The PDK used here is ASAP7 with modified .lib files: the timing, capacitance and power values were changed, while the .lef, .gds and wire RC files are unchanged. All results below are for the modified .lib, and differ from what the original PDK gives.

## config.mk

```make
export PLATFORM = asap7
export DESIGN_NAME = multi_channel_timer
export DESIGN_NICKNAME = d
export VERILOG_FILES = /design/src/rtl/timer_pkg.sv /design/src/rtl/ms_prescaler.sv /design/src/rtl/multi_channel_timer.sv
export SDC_FILE = /design/constraint.sdc
export NUM_CORES = 1
export LEC_CHECK = 0
export BC_NLDM_LIB_FILES = /design/modified/asap7sc7p5t_AO_RVT_FF_nldm_211120.lib /design/modified/asap7sc7p5t_INVBUF_RVT_FF_nldm_220122.lib /design/modified/asap7sc7p5t_OA_RVT_FF_nldm_211120.lib /design/modified/asap7sc7p5t_SIMPLE_RVT_FF_nldm_211120.lib /design/modified/asap7sc7p5t_SEQ_RVT_FF_nldm_220123.lib
export BUFFER_PORTS_ARGS = -buffer_cell BUFx2_ASAP7_75t_R
export CORE_ASPECT_RATIO = 0.6
export CORE_MARGIN = 1
export CORE_UTILIZATION = 26
export CORNER = BC
export DETAILED_ROUTE_END_ITERATION = 7
export SLEW_MARGIN = 15
export SYNTH_ARGS = -nofsm -noshare
export SYNTH_HDL_FRONTEND = slang
export SYNTH_SLANG_ARGS = --single-unit
```

## constraint.sdc

```tcl
# times in ps, capacitances in fF
create_clock -name clk -period 450 [get_ports clk]
set_input_delay 45 -clock clk [delete_from_list [all_inputs] [get_ports clk]]
set_output_delay 45 -clock clk [all_outputs]
set_load 1 [all_outputs]
```

## src/rtl/timer_pkg.sv

```systemverilog
// Shared types and helpers for the multi-channel millisecond timer.
package timer_pkg;

  typedef enum logic {T_IDLE, T_RUN} tstate_t;

  // Prescaler limit in clk cycles per ms; turbo divides it, never below 1.
  function automatic int ms_limit(input int clk_hz, input int turbo_shift, input logic turbo);
    int pre;
    int lim;
    pre = clk_hz / 1000;
    if (pre < 1) pre = 1;
    lim = turbo ? (pre >> turbo_shift) : pre;
    if (lim < 1) lim = 1;
    return lim;
  endfunction

endpackage

```

## src/rtl/ms_prescaler.sv

```systemverilog
// Millisecond prescaler: one-cycle ms_tick per (turbo-scaled) millisecond, frozen by pause.
module ms_prescaler
  import timer_pkg::*;
#(
  parameter int CLK_HZ      = 50_000_000,
  parameter int TURBO_SHIFT = 4
) (
  input  logic clk,
  input  logic resetN,
  input  logic turbo,
  input  logic pause,
  output logic ms_tick
);

  localparam int PRE   = ms_limit(CLK_HZ, TURBO_SHIFT, 1'b0);
  localparam int LIM_T = ms_limit(CLK_HZ, TURBO_SHIFT, 1'b1);
  localparam int CNT_W = (PRE > 1) ? $clog2(PRE) : 1;
  localparam logic [CNT_W-1:0] LAST_N = CNT_W'(PRE - 1);
  localparam logic [CNT_W-1:0] LAST_T = CNT_W'(LIM_T - 1);

  logic [CNT_W-1:0] count;
  logic [CNT_W-1:0] last;

  assign last = turbo ? LAST_T : LAST_N;

  // >= rather than == so a turbo switch with count past the short limit wraps at once.
  always_ff @(posedge clk or negedge resetN) begin
    if (!resetN) begin
      count   <= '0;
      ms_tick <= 1'b0;
    end else if (pause) begin
      ms_tick <= 1'b0;
    end else if (count >= last) begin
      count   <= '0;
      ms_tick <= 1'b1;
    end else begin
      count   <= count + 1'b1;
      ms_tick <= 1'b0;
    end
  end

endmodule

```

## src/rtl/multi_channel_timer.sv

```systemverilog
// N_CH programmable millisecond timers sharing one prescaler; each gives a tick pulse,
// a 50% toggle output and a busy flag.
module multi_channel_timer
  import timer_pkg::*;
#(
  parameter  int CLK_HZ      = 50_000_000,
  parameter  int N_CH        = 4,
  parameter  int PERIOD_W    = 16,
  parameter  int TURBO_SHIFT = 4,
  parameter  int DEF_PERIOD  = 1000,
  localparam int CH_W        = (N_CH > 1) ? $clog2(N_CH) : 1
) (
  input  logic                clk,
  input  logic                resetN,
  input  logic                turbo,
  input  logic                pause,
  input  logic                cfg_we,
  input  logic [CH_W-1:0]     cfg_ch,
  input  logic [PERIOD_W-1:0] cfg_period,
  input  logic                cfg_oneshot,
  input  logic [N_CH-1:0]     start,
  input  logic [N_CH-1:0]     stop,
  output logic                ms_tick,
  output logic [N_CH-1:0]     tick,
  output logic [N_CH-1:0]     duty50,
  output logic [N_CH-1:0]     busy
);

  localparam logic [PERIOD_W-1:0] ONE = PERIOD_W'(1);

  ms_prescaler #(
    .CLK_HZ      (CLK_HZ),
    .TURBO_SHIFT (TURBO_SHIFT)
  ) u_prescaler (
    .clk     (clk),
    .resetN  (resetN),
    .turbo   (turbo),
    .pause   (pause),
    .ms_tick (ms_tick)
  );

  for (genvar i = 0; i < N_CH; i++) begin : g_ch
    tstate_t             state, state_nxt;
    logic [PERIOD_W-1:0] period_q, period_eff;
    logic [PERIOD_W-1:0] remaining, remaining_nxt;
    logic                oneshot_q, oneshot_eff;
    logic                tick_q, tick_nxt;
    logic                duty_q, duty_nxt;
    logic                cfg_hit;

    // A same-cycle config write is visible to a start or reload in that cycle.
    assign cfg_hit     = cfg_we && (cfg_ch == CH_W'(i));
    assign period_eff  = cfg_hit ? ((cfg_period == '0) ? ONE : cfg_period) : period_q;
    assign oneshot_eff = cfg_hit ? cfg_oneshot : oneshot_q;

    always_ff @(posedge clk or negedge resetN) begin
      if (!resetN) begin
        period_q  <= PERIOD_W'(DEF_PERIOD);
        oneshot_q <= 1'b0;
      end else if (cfg_hit) begin
        period_q  <= period_eff;
        oneshot_q <= oneshot_eff;
      end
    end

    always_comb begin
      state_nxt     = state;
      remaining_nxt = remaining;
      duty_nxt      = duty_q;
      tick_nxt      = 1'b0;
      if (stop[i]) begin
        state_nxt = T_IDLE;
      end else if (start[i]) begin
        state_nxt     = T_RUN;
        remaining_nxt = period_eff;
        duty_nxt      = 1'b0;
      end else if (state == T_RUN && ms_tick && !pause) begin
        if (remaining > ONE) begin
          remaining_nxt = remaining - ONE;
        end else begin
          tick_nxt = 1'b1;
          duty_nxt = ~duty_q;
          if (oneshot_eff) state_nxt = T_IDLE;
          else             remaining_nxt = period_eff;
        end
      end
    end

    always_ff @(posedge clk or negedge resetN) begin
      if (!resetN) begin
        state     <= T_IDLE;
        remaining <= '0;
        tick_q    <= 1'b0;
        duty_q    <= 1'b0;
      end else begin
        state     <= state_nxt;
        remaining <= remaining_nxt;
        tick_q    <= tick_nxt;
        duty_q    <= duty_nxt;
      end
    end

    assign tick[i]   = tick_q;
    assign duty50[i] = duty_q;
    assign busy[i]   = (state == T_RUN);
  end

endmodule

```

## asap7_excerpts/config.mk

```make
# Excerpt of asap7/config.mk
# The design's config.mk overrides what is set with ?=.
export DONT_USE_CELLS          = *x1p*_ASAP7* *xp*_ASAP7*
export DONT_USE_CELLS          += SDF* ICG*
export IO_PLACER_H             ?= M4
export IO_PLACER_V             ?= M5
export PLACE_DENSITY ?= 0.60
export MIN_ROUTING_LAYER       ?= M2
export MIN_CLK_ROUTING_LAYER   ?= M4
export MAX_ROUTING_LAYER       ?= M7
```

## asap7_excerpts/tech.lef

```lef
# Excerpt of asap7/lef/asap7_tech_1x_201209.lef
LAYER M2
  TYPE ROUTING ;
  DIRECTION HORIZONTAL ;
  WIDTH 0.018 ;
  PITCH 0.045 0.036 ;
END M2
LAYER M3
  TYPE ROUTING ;
  DIRECTION VERTICAL ;
  PITCH 0.036 ;
  WIDTH 0.018 ;
END M3
LAYER M4
  TYPE ROUTING ;
  DIRECTION HORIZONTAL ;
  PITCH 0.048 ;
  WIDTH 0.024 ;
END M4
LAYER M5
  TYPE ROUTING ;
  DIRECTION VERTICAL ;
  PITCH 0.048 ;
  WIDTH 0.024 ;
END M5
LAYER M6
  TYPE ROUTING ;
  DIRECTION HORIZONTAL ;
  PITCH 0.064 ;
  WIDTH 0.032 ;
END M6
LAYER M7
  TYPE ROUTING ;
  DIRECTION VERTICAL ;
  PITCH 0.064 ;
  WIDTH 0.032 ;
  TYPE ROUTING ;
  DIRECTION VERTICAL ;
END M7
# Excerpt of asap7/lef/asap7sc7p5t_28_R_1x_220121a.lef
SITE asap7sc7p5t
  CLASS CORE ;
  SIZE 0.054 BY 0.270 ;
END asap7sc7p5t
```

## asap7_excerpts/setRC.tcl

```tcl
# Excerpt of asap7/setRC.tcl
# kohm/um and fF/um, for estimates until the routed wires are extracted.
set_layer_rc -layer M2 -resistance 4.62311E-02 -capacitance 1.84542E-01
set_layer_rc -layer M3 -resistance 3.63251E-02 -capacitance 1.53955E-01
set_layer_rc -layer M4 -resistance 2.03083E-02 -capacitance 1.89434E-01
set_layer_rc -layer M5 -resistance 1.93005E-02 -capacitance 1.71593E-01
set_layer_rc -layer M6 -resistance 1.18619E-02 -capacitance 1.76146E-01
set_layer_rc -layer M7 -resistance 1.25311E-02 -capacitance 1.47030E-01
set_wire_rc -signal -resistance 3.23151E-02 -capacitance 1.73323E-01
set_wire_rc -clock -resistance 5.13971E-02 -capacitance 1.44549E-01
```

## asap7_excerpts/modified/cells.lib

```liberty
/* modified .lib: these are not the original PDK's values */
/* An excerpt, not the whole library; the values are the modified ones that the flow read. It holds,
   for a selection of cell families, the type with the most total area after synthesis (run 1). Some
   cells of the worst setup path after synthesis (run 1) are included. Some of that path's arcs have
   their delay table, with only the index points near the path's slews and loads. Further tables are
   examples, with their first few index points only. Units and nominal conditions, the same in each
   file, are given once. Other cells, attributes and tables are omitted. */
/* /design/modified/asap7sc7p5t_AO_RVT_FF_nldm_211120.lib (modified) */
library (asap7sc7p5t_AO_RVT_FF_nldm_211120) {
  delay_model : table_lookup;
  capacitive_load_unit (1,ff);
  leakage_power_unit : "1pW";
  time_unit : "1ps";
  voltage_unit : "1V";
  input_threshold_pct_fall : 50;
  input_threshold_pct_rise : 50;
  nom_voltage : 0.77;
  output_threshold_pct_fall : 50;
  output_threshold_pct_rise : 50;
  slew_lower_threshold_pct_fall : 10;
  slew_lower_threshold_pct_rise : 10;
  slew_upper_threshold_pct_fall : 90;
  slew_upper_threshold_pct_rise : 90;
  lu_table_template (delay_template_7x7_x1) {
    variable_1 : input_net_transition;
    variable_2 : total_output_net_capacitance;
  }
  power_lut_template (power_template_7x7_x1) {
    variable_1 : input_transition_time;
    variable_2 : total_output_net_capacitance;
  }
  cell (AO21x1_ASAP7_75t_R) {
    area : 0.08748;
    leakage_power () {
      value : 36.0866;
    }
    pin (Y) {
      direction : output;
      function : "(A1 * A2) + (B)";
      timing () {
        related_pin : "A1";
        timing_sense : positive_unate;
        timing_type : combinational;
        cell_rise (delay_template_7x7_x1) {
          index_1 ("5, 10");
          index_2 ("0.72, 1.44");
          values ( \
            "18.5813, 22.0092", \
            "19.9044, 23.3378" \
          );
        }
      }
      internal_power () {
        related_pin : "B";
        when : "(!A1 * !A2)";
        rise_power (power_template_7x7_x1) {
          index_1 ("5, 10, 20");
          index_2 ("0.72, 1.44");
          values ( \
            "0.0984048, 0.103034", \
            "0.0936798, 0.0974892", \
            "0.0909132, 0.0943663" \
          );
        }
      }
    }
    pin (A1) {
      direction : input;
      capacitance : 0.638608;
    }
    pin (A2) {
      direction : input;
      capacitance : 0.653198;
    }
    pin (B) {
      direction : input;
      capacitance : 0.653497;
    }
  }
}
/* /design/modified/asap7sc7p5t_INVBUF_RVT_FF_nldm_220122.lib (modified) */
library (asap7sc7p5t_INVBUF_RVT_FF_nldm_211120) {
  lu_table_template (delay_template_7x7_x1) {
    variable_1 : input_net_transition;
    variable_2 : total_output_net_capacitance;
  }
  cell (BUFx2_ASAP7_75t_R) {
    area : 0.0729;
    leakage_power () {
      value : 59.1454;
    }
    pin (Y) {
      direction : output;
      function : "A";
    }
    pin (A) {
      direction : input;
      capacitance : 0.877104;
    }
  }
  cell (BUFx3_ASAP7_75t_R) {
    area : 0.08748;
    pin (Y) {
      direction : output;
      function : "A";
      timing () {
        related_pin : "A";
        timing_sense : positive_unate;
        timing_type : combinational;
        cell_fall (delay_template_7x7_x1) {
          index_1 ("20, 40, 80");
          index_2 ("1.44, 2.88, 5.76, 11.52");
          values ( \
            "18.2234, 19.9598, 22.8917, 28.0891", \
            "23.1735, 25.049, 28.1109, 33.4106", \
            "30.1512, 32.1824, 35.4186, 40.8426" \
          );
        }
      }
    }
    pin (A) {
      direction : input;
      capacitance : 1.05414;
    }
  }
  cell (INVx1_ASAP7_75t_R) {
    area : 0.04374;
    leakage_power () {
      value : 28.3761;
    }
    pin (Y) {
      direction : output;
      function : "!A";
      timing () {
        related_pin : "A";
        timing_sense : negative_unate;
        timing_type : combinational;
        cell_rise (delay_template_7x7_x1) {
          index_1 ("5, 10, 20");
          index_2 ("0.72, 1.44, 2.88");
          values ( \
            "5.0451, 6.96343, 10.7198", \
            "6.48081, 8.59696, 12.3364", \
            "8.51261, 11.3235, 15.7528" \
          );
        }
      }
    }
    pin (A) {
      direction : input;
      capacitance : 0.765762;
    }
  }
}
/* /design/modified/asap7sc7p5t_OA_RVT_FF_nldm_211120.lib (modified) */
library (asap7sc7p5t_OA_RVT_FF_nldm_211120) {
  lu_table_template (delay_template_7x7_x1) {
    variable_1 : input_net_transition;
    variable_2 : total_output_net_capacitance;
  }
  cell (OA21x2_ASAP7_75t_R) {
    area : 0.10206;
    leakage_power () {
      value : 52.0929;
    }
    pin (Y) {
      direction : output;
      function : "(A1 * B) + (A2 * B)";
      timing () {
        related_pin : "A1";
        timing_sense : positive_unate;
        timing_type : combinational;
        cell_rise (delay_template_7x7_x1) {
          index_1 ("5, 10, 20");
          index_2 ("1.44, 2.88, 5.76");
          values ( \
            "23.6701, 27.5, 34.0601", \
            "25.8819, 29.7126, 36.2676", \
            "30.1224, 33.9137, 40.4553" \
          );
        }
      }
    }
    pin (A1) {
      direction : input;
      capacitance : 0.643091;
    }
    pin (A2) {
      direction : input;
      capacitance : 0.67443;
    }
    pin (B) {
      direction : input;
      capacitance : 0.661774;
    }
  }
}
/* /design/modified/asap7sc7p5t_SIMPLE_RVT_FF_nldm_211120.lib (modified) */
library (asap7sc7p5t_SIMPLE_RVT_FF_nldm_250407) {
  lu_table_template (delay_template_7x7) {
    variable_1 : input_net_transition;
    variable_2 : total_output_net_capacitance;
  }
  power_lut_template (power_template_7x7) {
    variable_1 : input_transition_time;
    variable_2 : total_output_net_capacitance;
  }
  cell (AND3x1_ASAP7_75t_R) {
    area : 0.08748;
    pin (Y) {
      direction : output;
      function : "(A * B * C)";
      timing () {
        related_pin : "A";
        timing_sense : positive_unate;
        timing_type : combinational;
        cell_rise (delay_template_7x7) {
          index_1 ("5, 10, 20");
          index_2 ("0.72, 1.44");
          values ( \
            "24.693, 28.7062", \
            "26.6616, 30.6525", \
            "30.5638, 34.5756" \
          );
        }
      }
    }
    pin (A) {
      direction : input;
      capacitance : 0.797053;
    }
    pin (B) {
      direction : input;
      capacitance : 0.747185;
    }
    pin (C) {
      direction : input;
      capacitance : 0.787409;
    }
  }
  cell (AND4x1_ASAP7_75t_R) {
    area : 0.10206;
    cell_leakage_power : 46.2452;
    leakage_power () {
      value : 46.2452;
    }
    pin (Y) {
      direction : output;
      function : "(A * B * C * D)";
    }
    pin (A) {
      direction : input;
      capacitance : 0.80226;
    }
    pin (B) {
      direction : input;
      capacitance : 0.748908;
    }
    pin (C) {
      direction : input;
      capacitance : 0.746775;
    }
    pin (D) {
      direction : input;
      capacitance : 0.768668;
    }
  }
  cell (NAND2x1_ASAP7_75t_R) {
    area : 0.08748;
    cell_leakage_power : 54.0369;
    leakage_power () {
      value : 54.0369;
    }
    pin (Y) {
      direction : output;
      function : "(!A) + (!B)";
      timing () {
        related_pin : "A";
        timing_sense : negative_unate;
        timing_type : combinational;
        cell_rise (delay_template_7x7) {
          index_1 ("5, 10, 20");
          index_2 ("0.72, 1.44, 2.88");
          values ( \
            "9.38348, 11.8062, 16.5157", \
            "11.3667, 13.8039, 18.5454", \
            "14.8761, 17.776, 22.7044" \
          );
        }
      }
      internal_power () {
        related_pin : "B";
        rise_power (power_template_7x7) {
          index_1 ("5, 10");
          index_2 ("0.72, 1.44");
          values ( \
            "0.277121, 0.302983", \
            "0.252751, 0.275189" \
          );
        }
      }
    }
    pin (A) {
      direction : input;
      capacitance : 1.08977;
    }
    pin (B) {
      direction : input;
      capacitance : 1.09136;
    }
  }
  cell (NOR2x1_ASAP7_75t_R) {
    area : 0.08748;
    cell_leakage_power : 26.6063;
    leakage_power () {
      value : 26.6063;
    }
    pin (Y) {
      direction : output;
      function : "(!A * !B)";
      timing () {
        related_pin : "A";
        timing_sense : negative_unate;
        timing_type : combinational;
        cell_rise (delay_template_7x7) {
          index_1 ("5, 10");
          index_2 ("0.72, 1.44, 2.88");
          values ( \
            "8.58054, 10.9695, 15.642", \
            "10.1218, 12.587, 17.2829" \
          );
        }
      }
    }
    pin (A) {
      direction : input;
      capacitance : 1.20928;
    }
    pin (B) {
      direction : input;
      capacitance : 1.22565;
    }
  }
  cell (OR3x1_ASAP7_75t_R) {
    area : 0.08748;
    cell_leakage_power : 37.8595;
    leakage_power () {
      value : 37.8595;
    }
    pin (Y) {
      direction : output;
      function : "(A) + (B) + (C)";
    }
    pin (A) {
      direction : input;
      capacitance : 0.660232;
    }
    pin (B) {
      direction : input;
      capacitance : 0.619319;
    }
    pin (C) {
      direction : input;
      capacitance : 0.652731;
    }
  }
  cell (OR3x2_ASAP7_75t_R) {
    area : 0.10206;
    pin (Y) {
      direction : output;
      function : "(A) + (B) + (C)";
      timing () {
        related_pin : "C";
        timing_sense : positive_unate;
        timing_type : combinational;
        cell_fall (delay_template_7x7) {
          index_1 ("10, 20, 40");
          index_2 ("2.88, 5.76, 11.52");
          values ( \
            "52.2481, 60.9699, 75.6458", \
            "55.3846, 64.1193, 78.7774", \
            "60.966, 69.8251, 84.5689" \
          );
        }
      }
    }
    pin (A) {
      direction : input;
      capacitance : 0.661117;
    }
    pin (B) {
      direction : input;
      capacitance : 0.619265;
    }
    pin (C) {
      direction : input;
      capacitance : 0.649842;
    }
  }
  cell (TIEHIx1_ASAP7_75t_R) {
    area : 0.04374;
    cell_leakage_power : 0.536205;
    leakage_power () {
      value : 0.536205;
    }
    pin (H) {
      direction : output;
      function : "1";
    }
  }
  cell (XOR2x2_ASAP7_75t_R) {
    area : 0.16038;
    cell_leakage_power : 64.6652;
    leakage_power () {
      value : 64.6652;
    }
    pin (Y) {
      direction : output;
      function : "(A * !B) + (!A * B)";
      timing () {
        related_pin : "B";
        timing_sense : non_unate;
        timing_type : combinational;
        cell_rise (delay_template_7x7) {
          index_1 ("10, 20, 40");
          index_2 ("1.44, 2.88");
          values ( \
            "25.3921, 28.0178", \
            "28.3523, 30.9757", \
            "32.7811, 35.3928" \
          );
        }
      }
    }
    pin (A) {
      direction : input;
      capacitance : 1.40411;
    }
    pin (B) {
      direction : input;
      capacitance : 1.52525;
    }
  }
}
/* /design/modified/asap7sc7p5t_SEQ_RVT_FF_nldm_220123.lib (modified) */
library (asap7sc7p5t_SEQ_RVT_FF_nldm_220123) {
  lu_table_template (delay_template_7x7) {
    variable_1 : input_net_transition;
    variable_2 : total_output_net_capacitance;
  }
  power_lut_template (passive_power_template_7x1) {
    variable_1 : input_transition_time;
  }
  cell (DFFASRHQNx1_ASAP7_75t_R) {
    area : 0.37908;
    leakage_power () {
      value : 78.1751;
    }
    pin (QN) {
      direction : output;
      function : "IQN";
      timing () {
        related_pin : "CLK";
        timing_sense : non_unate;
        timing_type : rising_edge;
        cell_fall (delay_template_7x7) {
          index_1 ("5, 10, 20");
          index_2 ("1.44, 2.88, 5.76");
          values ( \
            "59.0434, 68.2646, 82.3293", \
            "61.2877, 70.51, 84.5704", \
            "65.3699, 74.6047, 88.6658" \
          );
        }
      }
    }
    pin (CLK) {
      direction : input;
      capacitance : 0.724539;
      internal_power () {
        when : "(!D * !RESETN * !SETN * !QN)";
        rise_power (passive_power_template_7x1) {
          index_1 ("5, 10, 20");
          values ( \
            "0.22077, 0.217576, 0.214482" \
          );
        }
      }
    }
    pin (D) {
      direction : input;
      capacitance : 0.897738;
    }
    pin (RESETN) {
      direction : input;
      capacitance : 1.15619;
    }
    pin (SETN) {
      direction : input;
      capacitance : 1.67682;
    }
    ff (IQN,IQNN) {
      clear : "!SETN";
      clocked_on : "CLK";
      next_state : "!D";
      preset : "!RESETN";
    }
  }
}
```

The following results are with the modified .lib, not the original.
# After elaboration in Yosys (flattened, before gate mapping)
# Index checks and enable logic that the tools add are counted.
# word_totals
reg_bits,161
output_inout_bits,13
# classes
addsub,5
order_cmp,5
eq_ne,15
mux,77
bitwise_logic,8
reduce_logical,39
# ops
cell,count
$mux 16,23
$gt 16x1->1 const B,4
$sub 16x1->16 const B,4
$mux 1,54
$reduce_and 3->1,12
$reduce_bool 3->1,8
$add 16x1->16 const B,1
$ge 16x16->1,1
$logic_not 16->1,1
$logic_and 1x1->1,12
$ne 3x2->1 const B,4
$ne 3x3->1 const B,4
$ne 2x2->1 const B,4
$not 1->1,8
$reduce_bool 2->1,4
$eq 2x2->1 const B,2
$eq 2x1->1 const B,1
$logic_not 2->1,1
$logic_not 1->1,1

# Longest topological paths before layout
# Gate-level depths: netlist (run 1).
# depth
word_depth,8
depth_mapped,8
mapped_depth_nobuf,6

# By module
# From an unflattened synthesis (run 1), not the netlist that was laid out.
# unflattened
cells_unflattened,848
area_unflattened_um2,125.738
# modules_own_cells
module,instances,cells_per_inst,area_each_um2,seq_area_each_um2
multi_channel_timer,1,763,112.383,54.588
ms_prescaler,1,85,13.355,6.444

# Worst setup path before layout (run 1)
# No wires, ideal clock.
# synth_path
path_kind,register -> register
start,register u_prescaler.count[2]
end,register u_prescaler.count[14]
setup_ps,22.6
t_arrival_ps,358.4
t_required_ps,427.4
slack_ps,69.0
path_stages_with_launch,8
n_path_buf,2
synth_period_minus_slack_ps,381.0
path_cell_list,DFFASRHQNx1 > OR5x1 > BUFx3 > OR4x1 > BUFx3 > OR3x2 > XOR2x2 > AND3x1
# synth_between
elab_chain_cells,2
elab_cells_between_ends,3
classes_between,add/sub: 1; order compare: 1; mux: 1
# synth_rtl
element,line,rtl
from (decl),ms_prescaler.sv:21,logic [CNT_W-1:0] count;
from (signal assigned),ms_prescaler.sv:37,count <= count + 1'b1;
$add 16x1->16 / $ge 16x16->1 (equally long branches),"ms_prescaler.sv:37, ms_prescaler.sv:33",
$mux 16 *,ms_prescaler.sv:33,end else if (count >= last) begin
# Mark *: on every way between the ends. The rest lies on a longest branch, timed or not.
# A chain may end at the register's enable or synchronous reset.

# Final worst setup path (run 1)
# layout_path
start,register u_prescaler.count[2]
end,register u_prescaler.count[12]
# Same word-level chain as after synthesis.

# The excerpt's cells in the synthesized netlist (run 1)
# synth_cell_usage
cell,count,area_um2
DFFASRHQNx1,161,61.032
AO21x1,96,8.398
NAND2x1,58,5.074
NOR2x1,56,4.899
INVx1,108,4.724
AND4x1,44,4.491
BUFx2,59,4.301
OR3x1,31,2.712
OA21x2,26,2.654
AND3x1,30,2.624
OR3x2,7,0.714
XOR2x2,4,0.642
BUFx3,2,0.175
TIEHIx1,1,0.044
types not in the excerpt (25),277,34.832
all cells,960,137.314

# Cell delays on the worst setup path before layout (run 1)
# No wires, ideal clock.
# synth_launch
path_kind,register -> register
launch_clock_arrival_ps,0.0
# synth_path_arcs
cell,arc,edge_in_out,in_slew_ps,load_fF,arc_delay_ps
DFFASRHQNx1,CLK->QN,rise->fall,0.0,4.77,75.2
OR5x1,C->Y,fall->fall,52.2,1.05,71.7
BUFx3,A->Y,fall->fall,25.6,5.28,23.9
OR4x1,C->Y,fall->fall,13.5,1.05,51.5
BUFx3,A->Y,fall->fall,23.4,6.46,24.4
OR3x2,C->Y,fall->fall,15.4,3.44,55.6
XOR2x2,B->Y,fall->rise,29.3,0.80,29.2
AND3x1,A->Y,rise->rise,7.9,0.90,26.8
# synth_capture
t_arrival_ps,358.4
t_required_ps,427.4
slack_ps,69.0

The following results are with the modified .lib, not the original.
==> reports/qor.csv, run 1 <==
metric,value,unit
status,finished clean,
Mapped Area,137,um^2
WS Path Type,reg2reg,
Root Buffer,BUFx8,
Yosys top cell area share,44.4,%
routing usage on M2,17.4,%
Synth area leaders,"DFFASRHQNx1, AO21x1, NAND2x1, NOR2x1, INVx1",
total power,1.69,mW
DIE WIDTH,31.7,um
CTS tree,done,
syn_area_per_cell,0.143,um^2
Final Slew Violations,0,
vias per cell,7.69,
clk buf depth,2,
setup violators final,0,
pin count of the biggest net entering global routing,53,
clock sinks,161,
WL/cell,2.43,um
1st-iter DRT viols,361,
fill cell count,2261,
vias in the first global route,8694,
DP Area,150,um^2
maximum vdd drop,6360,uV
WL M4,376,um
actual slew at the worst max-slew pin,172,ps
htree depth,4,
Post-synth top flop,DFFASRHQNx1,
"Seq/Total Area, Yosys",44.4,%
setup TNS,0,ps
GP Congestion,0.571,
NetSw,0.721,mW
"FF+latch count, synth",161,
RSZ-0062 raised after global routing,no,
Worst-path clk slew,15,ps
proportion of layout cells with a drive suffix above 1,22.3,%
WP buf/inv,1,
CTS buffer count,17,
"Clk Latency, worst-skew pair",82,ps
Inserted Diodes,0,
M4 usage in global routing,2.37,%
M3 WL,1.35,mm
cells after synthesis,960,
Clk pwr share,45.4,%
warnings from Yosys,1,
CP top delay family,simple AND/OR/NAND/NOR gates,
Static Leakage,41.0,nW
# DRC,0,
hpwl dp,2.34,mm
final worst path period share,90.6,%
relative slew slack,46.2,%
GRT Util Overall,6.36,%
Worst EP required,506,ps
Top Ports,45,
drt first pass iters,3,
via count,10365,
die height,19.8,um
sw frac,42.6,%
CP max stage delay,105,ps
CP Depth,6,
Worst Hold Depth,4,
Multi-input gate area,67.0,um^2
Sequential Power Share,29.9,%
grt peak-use layer,M2,
slowest CP cell,OR5x1,
post-synth top area cell,DFFASRHQNx1,
Nets,1204,
Worst Path Max Fanout,6,
Comb pwr share,24.7,%
global-route wire length before repair,4.98,mm
M2 Wirelength,1.48,mm
max-capacitance violation count,0,
routing usage on M3,10.4,%
count of different cell masters after synthesis,39,
kind of end point of the critical path,register,
WP data arrival,464,ps
Final min period,408,ps
Worst Hold Class,in2reg,
Final ANT Viol Nets,0,
Startpoint Class,register,
worst reg2reg path depth,6,
post-CTS setup buffers,0,
worst path cell trace,"OR5x1, OR4x1, BUFx3, OR3x1, NAND2x1, OA211x2",
die area,627,um^2
core area,519,um^2
FMAX,2450,MHz
Initial Utilization,26.4,%
GR Overflow Total,0,
final hold violations,0,
"Area growth, synth to finish",15.8,%
number of core rows,65,
sequential standard cell area,61.0,um^2
clk_skew,9.66,ps
"FFs w/ async S/R, synth",100,%
design area,159,um^2
PortBufs,44,
Cell Pwr Density,10700,nW/um^2
Pint,0.972,mW
Routed WL,3.28,mm
==> path summary, 6_finish.rpt <==
check / startpoint / endpoint / slack (ps)
max: u_prescaler.count[2]$_DFFE_PN0N_ / u_prescaler.count[12]$_DFFE_PN0N_ / 42
min: stop[2] / g_ch[2].tick_q$_DFF_PN0_ / 3
max reg2reg: u_prescaler.count[2]$_DFFE_PN0N_ / u_prescaler.count[12]$_DFFE_PN0N_ / 42
min reg2reg: g_ch[0].period_q[7]$_DFFE_PN1P_ / g_ch[0].period_q[7]$_DFFE_PN1P_ / 62
max in group asynchronous: resetN / g_ch[3].period_q[9]$_DFFE_PN1P_ / 327
min in group asynchronous: resetN / g_ch[0].period_q[2]$_DFFE_PN0P_ / 5
==> sequential cells by signal, summed over array words and instances (netlist names) <==
name                 cells
u_prescaler.count       16
g_ch.remaining          64
u_prescaler.ms_tick      1
g_ch.oneshot_q           4
g_ch.tick_q              4
g_ch.duty_q              4
g_ch.state               4
g_ch.period_q           64
==> cells in the final DEF (no fill, tap or decap), types with 19 or more instances in the layout <==
| cell type | count |
|---|---|
| DFFASRHQNx1 | 161 |
| TIEHIx1 | 161 |
| INVx1 | 108 |
| AO21x1 | 96 |
| BUFx2 | 72 |
| NAND2x1 | 58 |
| NOR2x1 | 56 |
| AND4x1 | 44 |
| AND2x2 | 38 |
| OR3x1 | 31 |
| AND3x1 | 30 |
| OA21x2 | 26 |
| AO22x1 | 25 |
| AOI21x1 | 23 |
| OR2x2 | 22 |
| AO32x1 | 21 |
| OAI21x1 | 21 |
| BUFx3 | 20 |
| OR4x1 | 19 |
==> kinds of logic (layout without fill, tap and decap cells) <==
kind of cell / after synthesis / after routing / share of synthesized area [%]
AND/OR/NAND/NOR: 338 / 338 / 23.5
AO/OA/AOI/OAI: 286 / 286 / 24.8
buffers and inverters: 169 / 234 / 6.70
flip-flops: 161 / 161 / 44.4
XOR/XNOR: 5 / 5 / 0.584
other: 1 / 161 / 0.0319
==> timing repair <==
action                    in CTS  in global routing
gates resized for setup        0                  0
hold endpoints to repair      45                  0
hold buffers                  29                  0
==> synth_stat cells, drive strengths merged, types with 7 or more instances <==
cell type,number
AO21,96
AOI211,10
OA211,12
AND5,12
OAI21,21
NOR2,56
BUF,61
AOI21,23
OAI22,17
OA21,26
OR2,22
OR4,19
NAND2,58
OA31,10
AND3,31
INV,108
AND4,44
OR5,7
AND2,38
OR3,39
AOI22,7
DFFASRHQN,161
AO32,21
AO31,7
AO22,25
==> power by group through the flow <==
stage	Combinational, mW	Sequential [mW]	Clock, mW
final	0.419	0.506	0.769
after global routing	0.440	0.513	0.795
after CTS	0.417	0.505	0.777
after detailed placement	0.408	0.510	0
after global placement	0.405	0.509	0
after floorplan	0.342	0.497	0
==> final cells by class <==
type	count	area share, %
well taps	163	2.99
inverters	108	2.97
clock inverters	13	0.917
repair buffers	94	4.57
flip-flops and latches	161	38.4
tie cells	161	4.43
multi-input cells	629	42.2
clock buffers	19	3.56
==> layer usage <==
| metal | part of all wire [%] | vias up |
|---|---|---|
| M6 | 0 | 0 |
| M3 | 41 | 676 |
| M7 | 0 | - |
| M4 | 11 | 50 |
| M2 | 45 | 5952 |
| M1 | - | 3685 |
| M5 | 2.3 | 2 |
==> worst min-delay path, delay by kind of cell <==
family	cells	cell delay (ps)
buf+inv	3	35
simple gates	1	19
==> through the flow <==
step           setup WS (ps)  hold WS (ps)  std cells  util, %
2_1_floorplan           69.0          7.34       1120        -
3_3_place_gp            53.0          44.0       1287     28.8
3_5_place_dp            51.7          44.4       1287     28.8
4_1_cts                 43.8          1.09       1348     30.6
5_1_grt                 35.9          1.92       1348     30.6
6_report                42.3          2.52       1348     30.6
Note: power is estimated with default switching activity, not from simulation.
==> run 2, diff against run 1 <==
==> constraint.sdc (replaced) <==
# times in ps, capacitances in fF
create_clock -name clk -period 460 [get_ports clk]
set_input_delay 46 -clock clk [delete_from_list [all_inputs] [get_ports clk]]
set_output_delay 46 -clock clk [all_outputs]
set_load 1 [all_outputs]
The following results are with the modified .lib, not the original.
==> run 2 against run 1 <==
  * Critical path depth is 1 lower
  * Routed wire length down 0.21%
  * Critical path type unchanged
  * Largest cell class unchanged
  * Sequential share of layout area about the same
  * Final cell count shrank 0.15%
==> reports/qor.csv, run 2 (synthesis gave the netlist of run 1 again) <==
metric,value,unit,change
actual slew at the worst max-slew pin,167,ps,-5.43 ps
PortBufs,44,,unchanged
Worst Path Max Fanout,6,,unchanged
M2 Wirelength,1.41,mm,-4.6%
Final ANT Viol Nets,0,,unchanged
vias per cell,7.69,,about the same
worst path cell trace,"OR5x1, OR4x1, OR3x2, XOR2x2, AND3x1",,
final hold violations,0,,unchanged
Clk pwr share,44.7,%,-0.7 points
"commonest cells after routing, fill and taps aside","DFFASRHQNx1, TIEHIx1, INVx1, AO21x1, BUFx2",,
Top Ports,45,,unchanged
hpwl dp,2.38,mm,+1.5%
Sequential Power Share,30.2,%,+0.3 points
Root Buffer,BUFx8,,
Worst-path clk slew,15,ps,about the same
"Clk Latency, worst-skew pair",83,ps,about the same
Post-CTS Resized,0,,unchanged
Initial Utilization,26.4,%,unchanged
setup violators final,0,,unchanged
sw frac,43.0,%,+0.44 points
drt first pass iters,4,,+1
GR Overflow Total,0,,unchanged
kind of end point of the critical path,register,,
Final Slew Violations,0,,unchanged
WL/cell,2.43,um,about the same
Worst EP required,516,ps,+10 ps
DP Area,150,um^2,about the same
WP data arrival,463,ps,about the same
clock sinks,161,,unchanged
Routed WL,3.27,mm,-0.21%
max-capacitance violation count,0,,unchanged
WS Path Type,reg2reg,,
CP max stage delay,104,ps,about the same
clk_skew,10.5,ps,+0.818 ps
number of core rows,65,,unchanged
global-route wire length before repair,4.99,mm,+0.14%
clk buf depth,2,,unchanged
GP Congestion,0.565,,-0.93%
htree depth,4,,unchanged
CTS buffer count,17,,unchanged
M3 WL,1.33,mm,-1.0%
die area,627,um^2,unchanged
1st-iter DRT viols,299,,-17%
CTS tree,done,,
core area,519,um^2,unchanged
Static Leakage,41.1,nW,+0.19%
final worst path period share,88.5,%,-2.1 points
"Area growth, synth to finish",15.8,%,about the same
Inserted Diodes,0,,unchanged
Final min period,407,ps,-0.798 ps
Cell Pwr Density,10300,nW/um^2,-3.3%
slowest CP cell,OR5x1,,
proportion of layout cells with a drive suffix above 1,22.0,%,-0.30 points
pin count of the biggest net entering global routing,62,,+17%
# DRC,0,,unchanged
DIE WIDTH,31.7,um,unchanged
relative slew slack,47.9,%,+1.7 points
vias in the first global route,8748,,+0.62%
WL M4,446,um,+19%
Comb pwr share,25.1,%,+0.4 points
status,finished clean,,
FMAX,2460,MHz,+0.20%
Worst Hold Class,in2reg,,
biggest regs,"g_ch.period_q (64), g_ch.remaining (64), u_prescaler.count (16)",,
fill cell count,2305,,+1.9%
GRT Util Overall,6.36,%,-0.0064 points
die height,19.8,um,unchanged
RSZ-0062 raised after global routing,no,,
Nets,1202,,-0.17%
maximum vdd drop,5150,uV,-19%
Pint,0.933,mW,-4.1%
NetSw,0.704,mW,-2.3%
setup TNS,0,ps,unchanged
Startpoint Class,register,,
via count,10346,,-0.18%
design area,159,um^2,about the same
==> run 2: cell types whose count changed in the layout (fill, tap and decap cells not counted), sizes merged <==
cell / change
INV: +2
BUF: -4
==> run 2: per-layer routing <==
layer	part of all wire, %	vias up	track usage [%]
M1	-	3681	-
M2	43	5856	17.2
M5	2.4	2	1.43
M4	14	66	2.71
M7	0	-	0
M3	41	741	10.2
M6	0.031	0	0
==> run 2: power groups by stage <==
| stage | logic [mW] | clock network [mW] | registers [mW] |
|---|---|---|---|
| after global routing | 0.431 | 0.759 | 0.502 |
| after floorplan | 0.335 | 0 | 0.486 |
| after detailed placement | 0.399 | 0 | 0.499 |
| after CTS | 0.406 | 0.741 | 0.494 |
| final | 0.411 | 0.732 | 0.495 |
| after global placement | 0.395 | 0 | 0.499 |
==> run 2: area by class of cell <==
cell class | instances | area, um^2 | share of cell area [%]
repair buffers | 92 | 7.55 | 4.75
clock inverters | 15 | 1.57 | 0.990
inverters | 108 | 4.72 | 2.97
well taps | 163 | 4.75 | 2.99
flip-flops and latches | 161 | 61.0 | 38.4
tie cells | 161 | 7.04 | 4.43
multi-input cells | 629 | 67.0 | 42.2
clock buffers | 17 | 5.31 | 3.34
==> run 2: timing repair <==
| action | in CTS | in global routing |
|---|---|---|
| hold endpoints to repair | 66 | 18 |
| hold buffers | 25 | 4 |
| setup buffers | 0 | 0 |
==> run 2: worst max-delay path, delay by kind of cell, from the launching register on <==
| family | cells | cell delay [ps] |
|---|---|---|
| AND/OR/NAND/NOR | 4 | 266 |
| flip-flops | 1 | 83 |
| XOR/XNOR | 1 | 30 |
==> run 2: final timing paths <==
kind | start | endpoint | slack, ps | cells after the start
max | u_prescaler.count[2]$_DFFE_PN0N_ | u_prescaler.count[14]$_DFFE_PN0N_ | 53 | 5
min | cfg_period[11] | g_ch[3].period_q[11]$_DFFE_PN0P_ | 5 | 2
max reg2reg | u_prescaler.count[2]$_DFFE_PN0N_ | u_prescaler.count[14]$_DFFE_PN0N_ | 53 | 5
min reg2reg | g_ch[0].remaining[11]$_DFFE_PN0P_ | g_ch[0].remaining[11]$_DFFE_PN0P_ | 63 | 1
max in group asynchronous | resetN | g_ch[2].period_q[2]$_DFFE_PN0P_ | 286 | 6
min in group asynchronous | resetN | g_ch[1].period_q[11]$_DFFE_PN0P_ | 8 | 4
==> run 2: through the flow <==
step | total power [mW] | setup slack, ps | hold WS [ps] | cells | utilization, %
6_report | 1.64 | 53.1 | 5.21 | 1346 | 30.6
5_1_grt | 1.69 | 48.1 | 2.22 | 1346 | 30.6
4_1_cts | 1.64 | 56.3 | 0.475 | 1341 | 30.5
3_5_place_dp | 0.898 | 58.9 | 58.5 | 1284 | 28.8
3_3_place_gp | 0.894 | 60.7 | 59.0 | 1284 | 28.8
2_1_floorplan | 0.821 | 79.0 | 8.34 | 1120 | -
==> run 3, diff against run 2 <==
--- a/config.mk
+++ b/config.mk
@@ -11,6 +11,7 @@
 export CORE_MARGIN = 1
 export CORE_UTILIZATION = 26
 export CORNER = BC
+export CTS_BUF_LIST = BUFx4_ASAP7_75t_R BUFx8_ASAP7_75t_R
 export DETAILED_ROUTE_END_ITERATION = 7
 export SLEW_MARGIN = 15
 export SYNTH_ARGS = -nofsm -noshare
==> constraint.sdc (replaced) <==
# times in ps, capacitances in fF
create_clock -name clk -period 460 [get_ports clk]
set_input_delay 69 -clock clk [delete_from_list [all_inputs] [get_ports clk]]
set_output_delay 69 -clock clk [all_outputs]
set_load 1 [all_outputs]
The following results are with the modified .lib, not the original.
==> run 3 against run 2 <==
  * Die area unchanged
  * Clock power down 32%
  * Routed wire length shrank 1.1%
  * Final area fell by 2.8%
  * Count of clock-buffer cells in the layout increased by 1
  * Fmax grew 0.58%
  * Non-clock buffer count is 22 lower
  * Clock skew fell by 2.0 ps
  * Sequential share of layout area up 1.1 points
  * First-iteration DRC count up 22%
  * Final cell count is 1.6% lower
  * Critical endpoint is now u_prescaler.count[12]$_DFFE_PN0N_
  * Utilization down 0.85 points
==> reports/qor.csv, run 3 (synthesis gave the netlist of run 1 again) <==
metric,value,unit,change
status,finished clean,,
worst r2r dst,u_prescaler.count[12]$_DFFE_PN0N_,,
final worst path period share,88.0,%,-0.51 points
routing usage on M3,9.99,%,-0.17 points
global-route wire length before repair,4.88,mm,-2.1%
"Area growth, synth to finish",12.6,%,
"commonest cells after routing, fill and taps aside","DFFASRHQNx1, TIEHIx1, INVx1, AO21x1, NAND2x1",,
maximum vdd drop,3510,uV,-32%
Nets,1180,,-1.8%
core area,519,um^2,unchanged
vias in the first global route,8563,,-2.1%
clk buf depth,2,,unchanged
Cell Pwr Density,9030,nW/um^2,-12%
Worst Hold Depth,2,,unchanged
routing usage on M2,17.2,%,+0.061 points
clock sinks,161,,unchanged
# DRC,0,,unchanged
Static Leakage,38.4,nW,-6.4%
biggest regs,"g_ch.period_q (64), g_ch.remaining (64), u_prescaler.count (16)",,
post-CTS setup buffers,0,,unchanged
Hold EP,g_ch[1].state$_DFFE_PN0P_,,
M4 usage in global routing,2.07,%,-0.64 points
die height,19.8,um,unchanged
design area,155,um^2,-2.8%
GRT Util Overall,6.21,%,-0.14 points
Final Slew Violations,0,,unchanged
Comb pwr share,28.9,%,+3.8 points
WL/cell,2.44,um,+0.54%
htree depth,4,,unchanged
die area,627,um^2,unchanged
FMAX,2470,MHz,+0.58%
RR Startpoint,u_prescaler.count[2]$_DFFE_PN0N_,,
Startpoint Class,register,,
DP Area,150,um^2,+0.39%
NetSw,0.649,mW,-7.8%
Sequential Power Share,35.3,%,+5.1 points
fill cell count,2346,,+1.8%
PortBufs,44,,unchanged
Worst Path Max Fanout,6,,unchanged
setup violators final,0,,unchanged
Post-CTS Resized,0,,unchanged
pin count of the biggest net entering global routing,51,,-18%
WS Path Type,reg2reg,,
sw frac,46.5,%,+3.5 points
Hold Slack,11.3,ps,+6.07 ps
DIE WIDTH,31.7,um,unchanged
max-capacitance violation count,0,,unchanged
Worst-path clk slew,19,ps,+5 ps
relative slew slack,27.5,%,-20 points
clk_skew,8.44,ps,-2.04 ps
Initial Utilization,26.4,%,unchanged
RSZ-0062 raised after global routing,no,,
actual slew at the worst max-slew pin,232,ps,+65.2 ps
1st-iter DRT viols,364,,+22%
Root Buffer,BUFx8,,
Top Ports,45,,unchanged
Inserted Diodes,0,,unchanged
Clk pwr share,35.8,%,-8.9 points
GR Overflow Total,0,,unchanged
Finished Core Util,29.8,%,-0.85 points
Final min period,405,ps,-2.35 ps
GP Congestion,0.571,,+0.99%
Routed WL,3.23,mm,-1.1%
number of core rows,65,,unchanged
worst reg2reg path depth,6,,+1
kind of end point of the critical path,register,,
Worst Hold Class,in2reg,,
Pint,0.747,mW,-20%
Final ANT Viol Nets,0,,unchanged
grt peak-use layer,M2,,
final hold violations,0,,unchanged
proportion of layout cells with a drive suffix above 1,20.7,%,-1.3 points
# hold bufs at CTS,0,,-100%
vias per cell,7.72,,+0.48%
CTS buffer count,17,,unchanged
hpwl dp,2.34,mm,-1.4%
Worst EP required,502,ps,-14 ps
"Clk Latency, worst-skew pair",66,ps,-17 ps
HP Start,stop[1],,
via count,10226,,-1.2%
CTS tree,done,,
slack of the worst reg-to-reg path,55,ps,+2 ps
setup TNS,0,ps,unchanged
drt first pass iters,4,,unchanged
WP data arrival,447,ps,-16 ps
[run 3: cell count changes in the layout (fill, tap and decap cells not counted), moves of 3 or more]
cell,previous run,this run
BUFx3,15,25
INVx3,3,6
BUFx2,72,43
INVx4,4,1
INVx6,1,4
BUFx8,1,18
BUFx16f,16,0
[run 3: per-layer routing]
metal | wire (um) | share of wire, %
M5 | 84 | 2.6
M7 | 0 | 0
M4 | 396 | 12
M2 | 1430 | 44
M6 | 0 | 0
M3 | 1320 | 41
[run 3: cell type report]
cell class	instances	area, um^2	area share (%)
clock buffer	18	3.15	2.04
clock inverter	14	1.30	0.839
inverter	108	4.72	3.06
multi-input combinational	629	67.0	43.4
sequential	161	61.0	39.5
tap	163	4.75	3.07
tie	161	7.04	4.55
timing repair buffer	70	5.58	3.61
[run 3: worst max path at each step]
stage / startpoint / endpoint / slack [ps]
floorplan: u_prescaler.count[2]$_DFFE_PN0N_ / u_prescaler.count[14]$_DFFE_PN0N_ / 79
CTS: u_prescaler.count[2]$_DFFE_PN0N_ / u_prescaler.count[14]$_DFFE_PN0N_ / 55
global route: u_prescaler.count[2]$_DFFE_PN0N_ / u_prescaler.count[14]$_DFFE_PN0N_ / 46
detailed placement: u_prescaler.count[2]$_DFFE_PN0N_ / u_prescaler.count[12]$_DFFE_PN0N_ / 63
finish: u_prescaler.count[2]$_DFFE_PN0N_ / u_prescaler.count[12]$_DFFE_PN0N_ / 55
global placement: u_prescaler.count[2]$_DFFE_PN0N_ / u_prescaler.count[12]$_DFFE_PN0N_ / 64
[run 3: critical path: stages, from the launching register on]
cell and delay, ps:
DFFASRHQNx1 85, OR5x1 103, OR4x1 73, BUFx3 27
OR3x1 48, NAND2x1 13, OA211x2 32
[run 3: power by group through the flow]
| stage | clock, mW | combinational, mW | sequential (mW) |
|---|---|---|---|
| floorplan | 0 | 0.335 | 0.486 |
| global placement | 0 | 0.398 | 0.498 |
| detailed placement | 0 | 0.401 | 0.499 |
| CTS | 0.505 | 0.402 | 0.493 |
| global route | 0.520 | 0.424 | 0.500 |
| finish | 0.499 | 0.404 | 0.494 |
[run 3: metrics by stage]
stage,setup WS [ps],power (mW),std cells
4_1_cts,55.5,1.40,1324
3_5_place_dp,63.0,0.900,1292
6_report,55.4,1.40,1324
5_1_grt,45.6,1.44,1324
2_1_floorplan,79.0,0.821,1120
3_3_place_gp,64.4,0.896,1292
